===== src/rtl/bus_arbiter.sv =====
// N-channel registered bus arbiter: fixed-priority or round-robin selection,
// grant locking, and saturating conflict counting.
module bus_arbiter #(
  parameter int unsigned      WIDTH      = 16,
  parameter int unsigned      CHANNELS   = 4,
  parameter int unsigned      MODE       = 0,
  parameter logic [WIDTH-1:0] IDLE_VALUE = '0
) (
  input  logic                      clk,
  input  logic                      rst,
  input  logic [CHANNELS-1:0]       req_en,
  input  logic [CHANNELS*WIDTH-1:0] req_data,
  input  logic [CHANNELS-1:0]       lock,
  input  logic                      clear_count,
  output logic [WIDTH-1:0]          out,
  output logic                      out_valid,
  output logic [CHANNELS-1:0]       grant,
  output logic                      conflict,
  output logic [15:0]               conflict_count
);

  localparam int unsigned IDX_W = (CHANNELS > 1) ? $clog2(CHANNELS) : 1;
  localparam int unsigned CNT_W = 16;
  localparam logic [CNT_W-1:0] CNT_MAX = '1;

  logic [WIDTH-1:0]    chan_data [CHANNELS];
  logic [IDX_W-1:0]    ptr_q;
  logic [IDX_W-1:0]    ptr_d;
  logic [IDX_W-1:0]    sel_idx_c;
  logic [IDX_W:0]      rr_sum_c;
  logic                found_c;
  logic                hold_c;
  logic                any_req_c;
  logic                multi_req_c;
  logic [CHANNELS-1:0] grant_d;
  logic [WIDTH-1:0]    out_d;
  logic [CNT_W-1:0]    count_d;

  for (genvar i = 0; i < CHANNELS; i++) begin : g_slice
    assign chan_data[i] = req_data[i*WIDTH +: WIDTH];
  end

  // Next grant, data, pointer and counter
  always_comb begin
    hold_c      = |(grant & req_en & lock);
    any_req_c   = |req_en;
    multi_req_c = (req_en & (req_en - CHANNELS'(1))) != '0;
    sel_idx_c   = '0;
    rr_sum_c    = '0;
    found_c     = 1'b0;
    ptr_d       = ptr_q;
    if (hold_c) begin
      for (int i = 0; i < CHANNELS; i++) begin
        if (grant[i]) sel_idx_c = IDX_W'(i);
      end
    end else if (MODE == 0) begin
      for (int i = CHANNELS - 1; i >= 0; i--) begin
        if (req_en[i]) sel_idx_c = IDX_W'(i);
      end
    end else begin
      // Search upward from the pointer, wrapping past the top channel
      for (int k = 0; k < CHANNELS; k++) begin
        rr_sum_c = {1'b0, ptr_q} + (IDX_W+1)'(k);
        if (rr_sum_c >= (IDX_W+1)'(CHANNELS)) rr_sum_c = rr_sum_c - (IDX_W+1)'(CHANNELS);
        if (!found_c && req_en[IDX_W'(rr_sum_c)]) begin
          found_c   = 1'b1;
          sel_idx_c = IDX_W'(rr_sum_c);
        end
      end
    end
    if (any_req_c && !hold_c) begin
      ptr_d = (sel_idx_c == IDX_W'(CHANNELS - 1)) ? '0 : sel_idx_c + IDX_W'(1);
    end
    grant_d = any_req_c ? (CHANNELS'(1) << sel_idx_c) : '0;
    out_d   = any_req_c ? chan_data[sel_idx_c] : IDLE_VALUE;
    if (clear_count) begin
      count_d = '0;
    end else if (multi_req_c && (conflict_count != CNT_MAX)) begin
      count_d = conflict_count + CNT_W'(1);
    end else begin
      count_d = conflict_count;
    end
  end

  always_ff @(posedge clk or negedge rst) begin
    if (!rst) begin
      out            <= IDLE_VALUE;
      out_valid      <= 1'b0;
      grant          <= '0;
      conflict       <= 1'b0;
      conflict_count <= '0;
      ptr_q          <= '0;
    end else begin
      out            <= out_d;
      out_valid      <= any_req_c;
      grant          <= grant_d;
      conflict       <= multi_req_c;
      conflict_count <= count_d;
      ptr_q          <= ptr_d;
    end
  end

endmodule


===== config.mk =====
export PLATFORM = asap7
export DESIGN_NAME = bus_arbiter
export DESIGN_NICKNAME = d
export VERILOG_FILES = /design/src/rtl/bus_arbiter.sv
export SDC_FILE = /design/constraint.sdc
export NUM_CORES = 1
export LEC_CHECK = 0
export BUFFER_PORTS_ARGS = -buffer_cell BUFx4_ASAP7_75t_R
export CAP_MARGIN = 20
export CORE_ASPECT_RATIO = 0.9
export CORE_MARGIN = 1
export CORE_UTILIZATION = 32
export CORNER = WC
export DETAILED_ROUTE_END_ITERATION = 6
export RECOVER_POWER = 25
export SLEW_MARGIN = 20
export SYNTH_ARGS = -nofsm -noshare
export SYNTH_HDL_FRONTEND = slang
export SYNTH_SLANG_ARGS = --single-unit

===== constraint.sdc =====
# times in ps, capacitances in fF
create_clock -name clk -period 470 [get_ports clk]
set_clock_uncertainty 15 [all_clocks]
set_input_delay 23.5 -clock clk [delete_from_list [all_inputs] [get_ports clk]]
set_output_delay 23.5 -clock clk [all_outputs]
set_load 0.5 [all_outputs]

* After elaboration in Yosys (flattened, before gate mapping)
Index checks and enable logic that the tools add are counted.
Word-level totals: register bits after elaboration 38, latch bits 0, memory bits (writable) 0, memory bits (read-only) 0, input bits 75, output and inout port bits 38, logic and storage cells 34, memories kept 0
Cells by class: add/sub/neg operators 2, multiply operators 0, div/mod/pow operators 0, magnitude comparators 1, equality and inequality tests 1, shifts and indexed selects 1, multiplexer cells 15, bitwise logic cells 4, reductions and logical operators 5
Operators with widths (count):
- 2-to-1 mux 16 bit | 5
- binary-select mux 16 bit (select 2 bit) | 1
- adder 16 x 1 -> 16 bit, second input constant | 1
- inequality test 16 bit, second input constant | 1
- 2-to-1 mux 2 bit | 7
- AND 4 bit | 3
- OR reduction 4 bit | 2
- 2-to-1 mux 4 bit | 1
- nonzero test 4 bit | 1
- << shifter 1 x 2 -> 4 bit, first input constant | 1
- subtractor 4 x 1 -> 4 bit, second input constant | 1
- >= comparator 3 bit, second input constant | 1
- NOT 2 -> 3 bit | 1
- nonzero test 2 bit | 1
- logical AND 1 bit | 1
- 2-to-1 mux 1 bit | 1

* Logic depth before layout (Yosys ltp)
Gate-level depths: netlist (run 1).
depth in word-level cells 10, depth in mapped cells 8, depth with buffers taken out 7

* Worst setup path before layout (run 1)
Ideal clock, no wire load.
path kind reg-to-reg, start point reg conflict_count[0], end point reg conflict_count[12], setup time 33.3 ps, arrival time 485.7 ps, data required time 421.7 ps, setup slack -64.0 ps, cell stages (with the launch flop) 7, path buffers 0, clock period less this slack 534.0 ps, cell sequence DFFASRHQNx1 OR5x1 OR5x1 OR5x1 OR2x2 XNOR2x1 AND2x4
On the way: longest elaborated chain between the ends 3, elaborated cells on any way between the ends 6, classes of those cells 1 x add/sub; 1 x eq/ne; 2 x mux; 2 x reduce/logical
RTL lines:
- start: declaration | RTL line 19 | output logic [15:0] conflict_count
- start signal: assignment | RTL line 98 | conflict_count <= count_d;
- adder 16 x 1 -> 16 bit or inequality test 16 bit (tied branches) | RTL line 79, 78
- 2-to-1 mux 16 bit or logical AND 1 bit (tied branches) | RTL line 78 | end else if (multi_req_c && (conflict_count != CNT_MAX)) begin
- 2-to-1 mux 16 bit or nonzero test 2 bit (tied branches)
Several ways; a longest one is shown, not always the timed one. The select of a mux whose other input is x is not followed. A chain may end at the register's enable or synchronous reset.

* Worst setup path in the final report (run 1)
start point reg conflict_count[1], end point reg conflict_count[2]
The elaborated chain is that of the path after synthesis.

==> reports/summary.md, run 1 <==
The via count is 3529, and the share of total power in sequential cells is 33.3%. The floorplan step set the die height to 11.92 µm. Once detail routing completed, the nets flagged for antenna violations numbered 0. For this design, the sink count on the clock tree is 38.

Averaged over all synthesized cells, the footprint is 0.1346 µm². The switching power as a share of total power is 30.26%. The number of antenna diodes in the final layout is 0. The worst pin sits at a relative slew slack of 20.30%. The count of mapped cells out of synthesis is 260. After detailed routing, the total wire length is 1.008 mm. The die is 13.03 µm wide. Via count of the first global-routing pass: 3431. The slowest cell on the critical path was DFFASRHQNx1_ASAP7_75t_R. The post-synthesis compound-gate area fraction works out to 17.37%. The library cells used most frequently in the layout, excluding fill and tap cells, are 117 x BUFx4_ASAP7_75t_R, 76 x BUFx2_ASAP7_75t_R, 48 x INVx1_ASAP7_75t_R. The run gives 0 as the hold violation count in the final report. The tightest hold path in the finished design has a slack of 3.241 ps.

The run gives 0.1341 mW as the cell internal power dissipation. The tools report the number of design rule violations left after detail routing as 0. Standard-cell row count: 36.

Sorting the synthesized cells by area gives the leading types as DFFASRHQNx1_ASAP7_75t_R 41%, AO222x2_ASAP7_75t_R 8.0%, AND3x1_ASAP7_75t_R 6.7%. The synthesized netlist devotes 29.32% of its cell area to simple gates. The number of buffers inserted during clock tree synthesis was 5.

Portion of the post-synthesis area used by sequential elements: 41.15%. The worst setup path is launched from a register. The fmax is 2.091 GHz, and the via-per-instance ratio is 6.347.

The area of the placeable core was 106.6 µm²; the insertion delay to the later sink of the worst-skew pair was 81 ps. The area share of fa/ha/maj cells after synthesis is 0.3748%. No sink is reached through more buffers than the 2 on the longest clock path.

The worst path uses 101.8% of the clock period. The synthesized netlist devotes 1.916% of its cell area to XOR and XNOR gates. Of all nets on the critical path, the largest fanout is 7. Leaving out fill and tap cells, the most frequent cell in the layout is BUFx4_ASAP7_75t_R. After the first detailed-routing iteration, the DRC count stood at 71.

The run finished, with violations left. The fraction of layout instances using a drive strength above 1 is 54.34%, and the count of endpoints failing setup in the final report is 9. After synthesis, the largest area contributor takes up 41.15% of total cell area. Part of the total power dissipated in combinational logic: 42.3%. The delay of the slowest cell on the worst path was 96 ps; the number of iterations in the first detailed-routing pass was 4. Across every metal layer, demand over resource in global routing totals 7.857%. The global placement routability congestion was 0.5302; the H-tree depth reported by CTS was 2. The cell that appears most often on the critical path is OR5x1_ASAP7_75t_R. Summed over all instances, the cell type with the most area after synthesis is DFFASRHQNx1_ASAP7_75t_R. Worst min-delay path category: input port to register. The reported leakage power is 673.4 nW. The final reports fail on negative setup slack.

Clock root buffer: BUFx4_ASAP7_75t_R. The power density relative to cell area came out at 3425 nW/µm². The distinct cell type count after synthesis is 30, and the post-synthesis sequential element count is 38.

The final-stage net count is 558, and the worst-margin pin slew is 255.0 ps. The number of max-cap violations was 0. TritonCTS built the clock tree.

The run gives 509 ps as the critical path data required time. Largest net degree at the start of global routing: 39. Data arrives at the worst endpoint at 517 ps.

The die covers 155.3 µm². The analysis attributes to net switching a power of 0.05845 mW. The worst setup path is captured at a register.

The mapped cell area is 35.01 µm². Synthesis-to-finish area growth: 61.14%. During I/O placement, the number of pins put on the boundary was 113. The initial cell density of the core was 32.85%. Start-to-end type of the worst setup path: register to register. The CTS clock-pin slew for the worst setup and hold paths was 36 ps; the minimum clock period was 478.3 ps. The setup slack after layout came out at -8.301 ps. After routing, the total negative slack on setup checks comes to -38.43 ps. Total of warnings raised by yosys: 1. The largest family of logic cells by synthesized area is simple AND/OR/NAND/NOR gates. The critical path goes through OR5x1 > OR5x1 > BUFx3 > OAI21x1 > BUFx6f > OR2x2 > AND3x1. Buffers placed on the I/O ports in this run total 112.

Summed over all nets, the half-perimeter wirelength after detailed placement is 751 µm. VDD sags by at most 1153 µV. After detailed routing, the average wire length per cell comes to 1.813 µm. The clock network accounts for 24.4% of the total power.

For the global-route wire length before repair, the log shows 1.558 mm. Setup repair after global routing could not meet its margin everywhere. The total global routing overflow was 0; the count of pins over their slew limit was 0.
[critical path: cells and delay by family, from the launching register on]
family,cells,cell delay (ps)
flops,1,96
compound gates,1,28
simple gates,4,237
buf+inv,2,75
[through the flow]
stage                     setup WS (ps)  cells  cell area, µm²  utilization (%)  power (mW)
after floorplan                  -46.67    297           36.63                -      0.1046
after CTS                        -8.758    546           55.64            52.22      0.1933
after global routing             -22.48    556           56.41            52.94      0.2006
after global placement           -18.22    490           51.21            48.06      0.1400
final                            -8.301    556           56.41            52.94      0.1932
after detailed placement         -24.10    490           51.21            48.06      0.1403
[power by group through the flow]
stage / Sequential, mW / Clock (mW) / Combinational, mW
6_report: 0.0644 / 0.0472 / 0.0816
5_1_grt: 0.0647 / 0.0504 / 0.0855
4_1_cts: 0.0643 / 0.0485 / 0.0805
3_5_place_dp: 0.0659 / 0 / 0.0744
3_3_place_gp: 0.0658 / 0 / 0.0742
2_1_floorplan: 0.0661 / 0 / 0.0385
[synth_stat cells]
cell type and number:
AND3x1_ASAP7_75t_R 27, XNOR2x2_ASAP7_75t_R 2, DFFASRHQNx1_ASAP7_75t_R 38, XNOR2x1_ASAP7_75t_R 2, NAND2x1_ASAP7_75t_R 11, AND4x1_ASAP7_75t_R 1, AND2x2_ASAP7_75t_R 5, OA33x2_ASAP7_75t_R 2
BUFx2_ASAP7_75t_R 18, TIEHIx1_ASAP7_75t_R 1, AND5x1_ASAP7_75t_R 16, AND2x4_ASAP7_75t_R 1, OAI22x1_ASAP7_75t_R 1, OR3x2_ASAP7_75t_R 3, NOR3x1_ASAP7_75t_R 1, OA21x2_ASAP7_75t_R 1
MAJx2_ASAP7_75t_R 1, AO21x1_ASAP7_75t_R 2, NAND3x1_ASAP7_75t_R 1, AOI21x1_ASAP7_75t_R 2, OR5x1_ASAP7_75t_R 5, OR4x1_ASAP7_75t_R 3, OAI21x1_ASAP7_75t_R 3, INVx1_ASAP7_75t_R 48
AO222x2_ASAP7_75t_R 16, AND3x2_ASAP7_75t_R 2, OR5x2_ASAP7_75t_R 1, OA211x2_ASAP7_75t_R 17, OR3x1_ASAP7_75t_R 23, OR2x2_ASAP7_75t_R 6
[layout make-up]
| class | instances | area, µm² |
|---|---|---|
| timing repair buffer | 197 | 18.05 |
| multi-input combinational | 155 | 17.26 |
| tap | 72 | 2.100 |
| inverter | 48 | 2.100 |
| sequential | 38 | 14.41 |
| clock buffer | 6 | 0.6853 |
| clock inverter | 2 | 0.1458 |
| fill | 614 | 50.14 |
| tie | 38 | 1.662 |
[per-layer routing]
layer | GRT usage, % | wire [µm] | up-vias
M1 | - | - | 1365
M2 | 16.84 | 356 | 1833
M3 | 14.96 | 459 | 261
M4 | 3.631 | 117 | 70
M5 | 3.277 | 74 | 0
M6 | 0 | 0 | 0
M7 | 0 | 0 | -
[kinds of logic after synthesis]
kind of cell | after synthesis
adders and majority gates | 1
buffers and inverters | 66
and+or+nand+nor | 106
AOI/OAI and AO/OA | 44
xor gates and xnor gates | 4
DFF | 38
other | 1
[final timing paths]
path                       slack (ps)         startpoint  cells past startpoint                 end
max                                -8  conflict_count[1]                      7   conflict_count[2]
min                                 3          req_en[1]                      3            conflict
max reg2reg                        -8  conflict_count[1]                      7   conflict_count[2]
min reg2reg                        95  conflict_count[8]                      2   conflict_count[8]
max in group asynchronous         306                rst                      5             out[13]
min in group asynchronous          72                rst                      5  conflict_count[13]
[sequential cells by signal (all words and copies together) (netlist names)]
name,flops
out,16
grant,4
out_valid,1
conflict,1
conflict_count,16
[timing repair]
action / 4_1_cts / 5_1_grt
setup buffers: 5 / 0
pin swaps: 11 / 6
hold buffers: 43 / 10
hold endpoints to repair: 57 / 11
setup endpoints to repair: 2 / 23
No activity file was read; power rests on OpenSTA's default activity.
==> run 2, diff against run 1 <==
--- a/config.mk
+++ b/config.mk
@@ -9,9 +9,10 @@
 export CAP_MARGIN = 20
 export CORE_ASPECT_RATIO = 0.9
 export CORE_MARGIN = 1
-export CORE_UTILIZATION = 32
+export CORE_UTILIZATION = 45
 export CORNER = WC
 export DETAILED_ROUTE_END_ITERATION = 6
+export PLACE_DENSITY = 0.78
 export RECOVER_POWER = 25
 export SLEW_MARGIN = 20
 export SYNTH_ARGS = -nofsm -noshare
==> reports/summary.md, run 2 (synthesis gave the netlist of run 1 again) <==
The number of sinks driven by the clock tree was 38 (unchanged); the largest net degree at the start of global routing was 39 (unchanged). The M3 wirelength from detailed routing came out at 517 µm (was 459 µm). The worst reg-to-reg path cell count was 6 (was 7).

The run gives 709.5 µm (was 751 µm) as the post-DP HPWL. The logs give 1.650 mm (was 1.558 mm) for the global-route wire length before repair and 4 (unchanged) for the number of iterations in the first detailed-routing pass. The switching power as a share of total power is 30.57% (was 30.26%), and the power density relative to cell area is 3409 nW/µm² (was 3425 nW/µm²). The maximum fanout count along the critical path is 4 (was 7), and the power share of the clock group is 24.4% (about the same). The run gives 0 (unchanged) as the count of antenna-violating nets left after detailed routing. The via count came out at 3684 (was 3529).

The start-to-end type of the worst setup path is register to register (unchanged). Count of cell instances traversed by the critical path: 6 (was 7). CP Cell Sequence: OR5x1 > OR5x1 > OR5x1 > OR2x2 > XNOR2x1 > AND2x4 (was OR5x1 > OR5x1 > BUFx3 > OAI21x1 > BUFx6f > OR2x2 > AND3x1).

The count of pins over their slew limit came out at 0 (unchanged). The delay of the slowest cell on the worst path is 102 ps (was 96 ps), and the detailed-routed wire length on M4 is 139 µm (was 117 µm). The reported leakage power was 694.0 nW (was 673.4 nW). Most common cell after layout, fill and taps aside: BUFx4_ASAP7_75t_R (unchanged). The run gives 1210 µV (was 1153 µV) as the maximum vdd drop.

Most used cells in the layout excluding fill and tap cells: 112 x BUFx4_ASAP7_75t_R, 100 x BUFx2_ASAP7_75t_R, 48 x INVx1_ASAP7_75t_R (was 117 x BUFx4_ASAP7_75t_R, 76 x BUFx2_ASAP7_75t_R, 48 x INVx1_ASAP7_75t_R). The worst reg2reg path startpoint is conflict_count[2] (was conflict_count[1]). The overall die area came out at 117.1 µm² (was 155.3 µm²). The fraction of layout instances using a drive strength above 1 works out to 55.86% (was 54.34%). The tools report the clock root buffer as BUFx2_ASAP7_75t_R (was BUFx4_ASAP7_75t_R). The logs give 0 (unchanged) for the number of max-cap violations and 5 (was 9) for the count of endpoints failing setup in the final report. The slowest cell on the critical path was DFFASRHQNx1_ASAP7_75t_R (unchanged). The tools report the part of the total power dissipated in combinational logic as 42.8% (was 42.3%). The run gives 0.1353 mW (was 0.1341 mW) as the cell internal power dissipation. The hold violation count in the final report is 0 (unchanged), and the final-stage net count is 577 (was 558). The tools report the insertion delay to the later sink of the worst-skew pair as 82 ps (was 81 ps). The final total power is 0.1959 mW (was 0.1932 mW), and the standard-cell row count is 30 (was 36). Share of total power in sequential cells: 32.7% (was 33.3%).

The cell total after placement is 477 (was 490), and the via-per-instance ratio is 6.544 (was 6.347). Setup slack after layout: -8.251 ps (was -8.301 ps). The buffer levels on the longest clock path is 2 (unchanged), and the total global routing overflow is 0 (unchanged). The flow ran to the end, but the final reports show violations.

The sum of routed wire segments on M2 came out at 313 µm (was 356 µm). The worst min-delay path category was input port to register (unchanged). The category of the worst setup path capture point is a register (unchanged).

The critical path data required time was 510 ps (was 509 ps); the share of the cycle needed by the critical path after routing was 101.8% (about the same). The run gives 0.5468 (was 0.5302) as the global placement routability congestion. The tools report the via count of the first global-routing pass as 3584 (was 3431). The critical path's top delay family is simple AND/OR/NAND/NOR gates (unchanged). The synthesis-to-finish area growth was 64.18% (was 61.14%). The logs give 563 (was 556) for the filler-free cell count of the finished design and 6.661 ps (was 3.241 ps) for the final hold slack. The initial cell density of the core is 46.80% (was 32.85%).

Registers with the highest flip-flop counts: conflict_count: 16 flops, out: 16 flops, grant: 4 flops (unchanged). The cell seen most often among critical-path stages was OR5x1_ASAP7_75t_R (unchanged). The sum of routed wire length over all layers is 1.028 mm (was 1.008 mm).

The tools report the kind of start point of the critical path as a register (unchanged). For the H-tree depth reported by CTS, the log shows 2 (unchanged). The end of the worst register-to-register path was conflict_count[12] (was conflict_count[2]).

The CTS clock-pin slew for the worst setup and hold paths was 56 ps (was 36 ps); the cell area after placement was 50.77 µm² (was 51.21 µm²). The worst-margin pin slew works out to 252.9 ps (was 255.0 ps). The number of input and output port buffers inserted was 112 (unchanged); the final core area utilization was 76.84% (was 52.94%). The height of the die was 10.37 µm (was 11.92 µm); the fmax was 2.091 GHz (about the same).

Setup repair after global routing could not meet its margin everywhere. The run gives -8 ps (about the same) as the worst reg-to-reg setup slack. The number of diodes is 0 (unchanged). The critical path startpoint is conflict_count[2] (was conflict_count[1]). TritonCTS built the clock tree. Detailed router's first-iteration violation count: 87 (was 71). Total buffers and inverters traversed by the critical path: 0 (was 2). The logs give 0.05989 mW (was 0.05845 mW) for the switching power of the nets and 0 (unchanged) for the number of design rule violations left after detail routing. The worst setup slack before clock tree synthesis was -10.96 ps (was -24.10 ps); the area of the placeable core was 74.80 µm² (was 106.6 µm²).

Setup TNS: -17.34 ps (was -38.43 ps). Failing checks: negative setup slack (unchanged). The area of all placed cells without fillers came out at 57.47 µm² (was 56.41 µm²). The run gives 113 (unchanged) as the top-level port count. The minimum clock period is 478.3 ps (about the same). The number of buffers inserted during clock tree synthesis is 5 (unchanged). The die width is 11.30 µm (was 13.03 µm), and the headroom to the max-slew limit is 20.96% (was 20.30%). The tools report the worst path arrival time as 518 ps (was 517 ps).

The routed wirelength normalized by instance count was 1.826 µm (was 1.813 µm). The end point of the critical path was conflict_count[12] (was conflict_count[2]). The total track usage came out at 10.84% (was 7.857%).
==> run 2: power by group through the flow <==
stage          Combinational (mW)  Sequential, mW  Clock [mW]
2_1_floorplan              0.0385          0.0661           0
3_3_place_gp               0.0729          0.0658           0
3_5_place_dp               0.0733          0.0659           0
4_1_cts                    0.0818          0.0641      0.0480
5_1_grt                    0.0873          0.0645      0.0499
6_report                   0.0839          0.0641      0.0479
==> run 2: worst min-delay path by stage <==
| stage | slack (ps) | from | cells after the start | end |
|---|---|---|---|---|
| CTS | 5 | clear_count | 5 | conflict_count[13] |
| floorplan | -20 | rst | 0 | conflict |
| global route | 4 | clear_count | 5 | conflict_count[13] |
| finish | 7 | clear_count | 5 | conflict_count[13] |
| global placement | 36 | clear_count | 2 | conflict_count[15] |
| detailed placement | 36 | clear_count | 2 | conflict_count[15] |
==> run 2: repair_timing <==
item | 4_1_cts | 5_1_grt
hold endpoints to repair | 57 | 0
setup buffers | 2 | 2
pin swaps | 2 | 3
endpoints found under the setup margin | 9 | 26
hold buffers | 74 | 0
==> run 2: layout make-up <==
class                      instances  area, µm²
tie                               38      1.662
clock buffer                       7     0.7436
tap                               60      1.750
sequential                        38      14.41
multi-input combinational        155      17.20
fill                             377      17.32
inverter                          48      2.100
clock inverter                     1    0.08748
timing repair buffer             216      19.52
==> run 2: per-layer routing <==
| layer | track usage [%] | vias up | share of wire [%] |
|---|---|---|---|
| M7 | 0 | - | 0 |
| M6 | 0 | 0 | 0 |
| M4 | 4.807 | 68 | 14 |
| M1 | - | 1402 | - |
| M3 | 22.45 | 304 | 50 |
| M2 | 21.60 | 1910 | 30 |
| M5 | 4.145 | 0 | 5.5 |
==> run 2: tightest hold or removal path: stages <==
cell and delay, ps:
BUFx2_ASAP7_75t_R 19, BUFx2_ASAP7_75t_R 23, BUFx2_ASAP7_75t_R 23, BUFx4_ASAP7_75t_R 34, AOI21x1_ASAP7_75t_R 13
==> run 3, diff against run 2 <==
--- a/config.mk
+++ b/config.mk
@@ -14,6 +14,7 @@
 export DETAILED_ROUTE_END_ITERATION = 6
 export PLACE_DENSITY = 0.78
 export RECOVER_POWER = 25
+export SETUP_SLACK_MARGIN = 30.0
 export SLEW_MARGIN = 20
 export SYNTH_ARGS = -nofsm -noshare
 export SYNTH_HDL_FRONTEND = slang
==> reports/summary.md, run 3 (synthesis gave the netlist of run 1 again) <==
The tools report the count of endpoints failing setup in the final report as 2 (was 5). The via count was 3758 (was 3684). The tools report the top-level port count as 113 (unchanged). The area of the placeable core was 74.80 µm² (unchanged).

The worst path arrival time was 517 ps (was 518 ps); the post-DP HPWL was 706.4 µm (was 709.5 µm). The number of input and output port buffers inserted works out to 112 (unchanged). Hold-critical path endpoint: out[8] (was conflict_count[13]). TritonCTS built the clock tree.

The worst reg-to-reg path cell count came out at 6 (unchanged). The number of diodes is 0 (unchanged), and the final-stage net count is 576 (was 577). The run gives 1368 µV (was 1210 µV) as the maximum vdd drop. For the number of sinks driven by the clock tree, the log shows 38 (unchanged). Insertion delay to the later sink of the worst-skew pair: 79 ps (was 82 ps). The tools report the worst reg-to-reg setup slack as -8 ps (about the same). Buffer levels on the longest clock path: 2 (unchanged).

Fraction of layout instances using a drive strength above 1: 56.97% (was 55.86%). Most used cells in the layout excluding fill and tap cells: 112 x BUFx4_ASAP7_75t_R, 94 x BUFx2_ASAP7_75t_R, 48 x INVx1_ASAP7_75t_R (was 112 x BUFx4_ASAP7_75t_R, 100 x BUFx2_ASAP7_75t_R, 48 x INVx1_ASAP7_75t_R). The setup slack after layout was -8.212 ps (was -8.251 ps). The hold violation count in the final report was 0 (unchanged); the number of buffers inserted during clock tree synthesis was 5 (unchanged). Worst min-delay path category: input port to register (unchanged).

CP Cell Sequence: OR5x1 > OR5x1 > OR5x1 > OR2x2 > XNOR2x1 > AND2x4 (unchanged). Setup repair after global routing could not meet its margin everywhere. The tools report the fmax as 2.091 GHz (about the same).

The run gives 3.508 ps (was 6.661 ps) as the final hold slack. The most common cell after layout, fill and taps aside was BUFx4_ASAP7_75t_R (unchanged). Standard-cell row count: 30 (unchanged). The total buffers and inverters traversed by the critical path works out to 0 (unchanged). Startpoint of the most critical hold path: req_data[56] (was clear_count).

The start-to-end type of the worst setup path was register to register (unchanged). Cell seen most often among critical-path stages: OR5x1_ASAP7_75t_R (unchanged). Registers with the highest flip-flop counts: conflict_count: 16 flops, out: 16 flops, grant: 4 flops (unchanged). The routed wirelength normalized by instance count is 1.867 µm (was 1.826 µm). The tools report the count of pins over their slew limit as 0 (unchanged).

Global placement routability congestion: 0.5497 (was 0.5468). Overall die area: 117.1 µm² (unchanged). The run gives 2 (unchanged) as the H-tree depth reported by CTS. The flow ran to the end, but the final reports show violations. The minimum clock period came out at 478.2 ps (was 478.3 ps). Worst reg2reg path startpoint: conflict_count[0] (was conflict_count[2]). The worst hold path stage count is 3 (was 5). The tools report the reported leakage power as 711.7 nW (was 694.0 nW). Failing checks: negative setup slack (unchanged). The via count of the first global-routing pass is 3467 (was 3584). The number of iterations in the first detailed-routing pass is 4 (unchanged), and the maximum fanout count along the critical path is 4 (unchanged). Power density relative to cell area: 3377 nW/µm² (was 3409 nW/µm²). The via-per-instance ratio works out to 6.687 (was 6.544). The slowest cell on the critical path is DFFASRHQNx1_ASAP7_75t_R (unchanged). Global-route wire length before repair: 1.603 mm (was 1.650 mm). The initial cell density of the core was 46.80% (unchanged); the total track usage was 10.56% (was 10.84%). The category of the worst setup path capture point is a register (unchanged). The number of max-cap violations is 0 (unchanged), and the count of filler cells inserted in the layout is 372 (was 377).

The die width works out to 11.30 µm (unchanged). The tools report the clock root buffer as BUFx2_ASAP7_75t_R (unchanged). For the total global routing overflow, the log shows 0 (unchanged). The count of antenna-violating nets left after detailed routing was 0 (unchanged); the share of the cycle needed by the critical path after routing was 101.7% (was 101.8%).

Area of all placed cells without fillers: 58.32 µm² (was 57.47 µm²). Critical path's top delay family: simple AND/OR/NAND/NOR gates (unchanged). The kind of start point of the critical path was a register (unchanged).

The run gives 77.97% (was 76.84%) as the final core area utilization. The run gives 18.95% (was 20.96%) as the headroom to the max-slew limit. The number of design rule violations left after detail routing was 0 (unchanged). The sum of routed wire length over all layers was 1.049 mm (was 1.028 mm). The CTS clock-pin slew for the worst setup and hold paths is 53 ps (was 56 ps).

The worst-margin pin slew is 259.4 ps (was 252.9 ps), and the detailed router's first-iteration violation count is 85 (was 87). The critical path data required time was 509 ps (was 510 ps); the final total power was 0.1970 mW (was 0.1959 mW). The height of the die was 10.37 µm (unchanged). Synthesis-to-finish area growth: 66.60% (was 64.18%).

The cell area after placement is 50.30 µm² (was 50.77 µm²). End of the worst register-to-register path: conflict_count[12] (unchanged). The largest net degree at the start of global routing was 39 (unchanged); the count of cell instances traversed by the critical path was 6 (unchanged). The delay of the slowest cell on the worst path is 101 ps (was 102 ps).
## run 3: cell type report
type                    count  area, µm²  share of cell area [%]
inverters                  48      2.100                   3.600
multi-input cells         155      17.96                   30.80
tie cells                  38      1.662                   2.850
well taps                  60      1.750                   3.000
clock buffers               8     0.8165                   1.400
repair buffers            215      19.62                   33.65
flip-flops and latches     38      14.41                   24.70
## run 3: worst max-delay path by stage
stage | from | endpoint
final | conflict_count[0] | conflict_count[12]
after global routing | conflict_count[0] | conflict_count[12]
after CTS | conflict_count[0] | conflict_count[12]
after detailed placement | conflict_count[2] | conflict_count[12]
after global placement | conflict_count[2] | conflict_count[12]
after floorplan | conflict_count[0] | conflict_count[12]
## run 3: metal layers
layer  routed length, µm  up-vias  share of wire (%)  GRT usage, %
M2                   311     1914                 30         21.54
M6                     0        0                  0             0
M3                   514      374                 49         21.38
M5                    74        0                7.1         4.640
M7                     0        -                  0             0
M1                     -     1402                  -             -
M4                   148       68                 14         4.211
## run 3: power by group
| part | switching (mW) | total, mW | internal, mW |
|---|---|---|---|
| clock network | 0.0240 | 0.0467 | 0.0227 |
| registers | 0.00227 | 0.0642 | 0.0618 |
| logic | 0.0332 | 0.0861 | 0.0524 |
## run 3: what timing repair did
action                                  4_1_cts  5_1_grt
gates cloned                                  2        3
setup buffers                                10        2
pin swaps                                    12       21
hold buffers                                 56       10
endpoints found under the setup margin       30       32
hold endpoints to repair                     57       10
## run 3: worst min-delay path: stages
cell,delay [ps]
BUFx2_ASAP7_75t_R,23
BUFx4_ASAP7_75t_R,37
AO222x2_ASAP7_75t_R,44
## run 3: through the flow
step	std cells	setup slack, ps	TNS [ps]
after global placement	472	-12.08	-12.08
final	562	-8.212	-11.49
after global routing	562	-20.67	-55.68
after floorplan	297	-46.67	-238.2
after CTS	548	-5.965	-6.033
after detailed placement	472	-18.56	-19.68
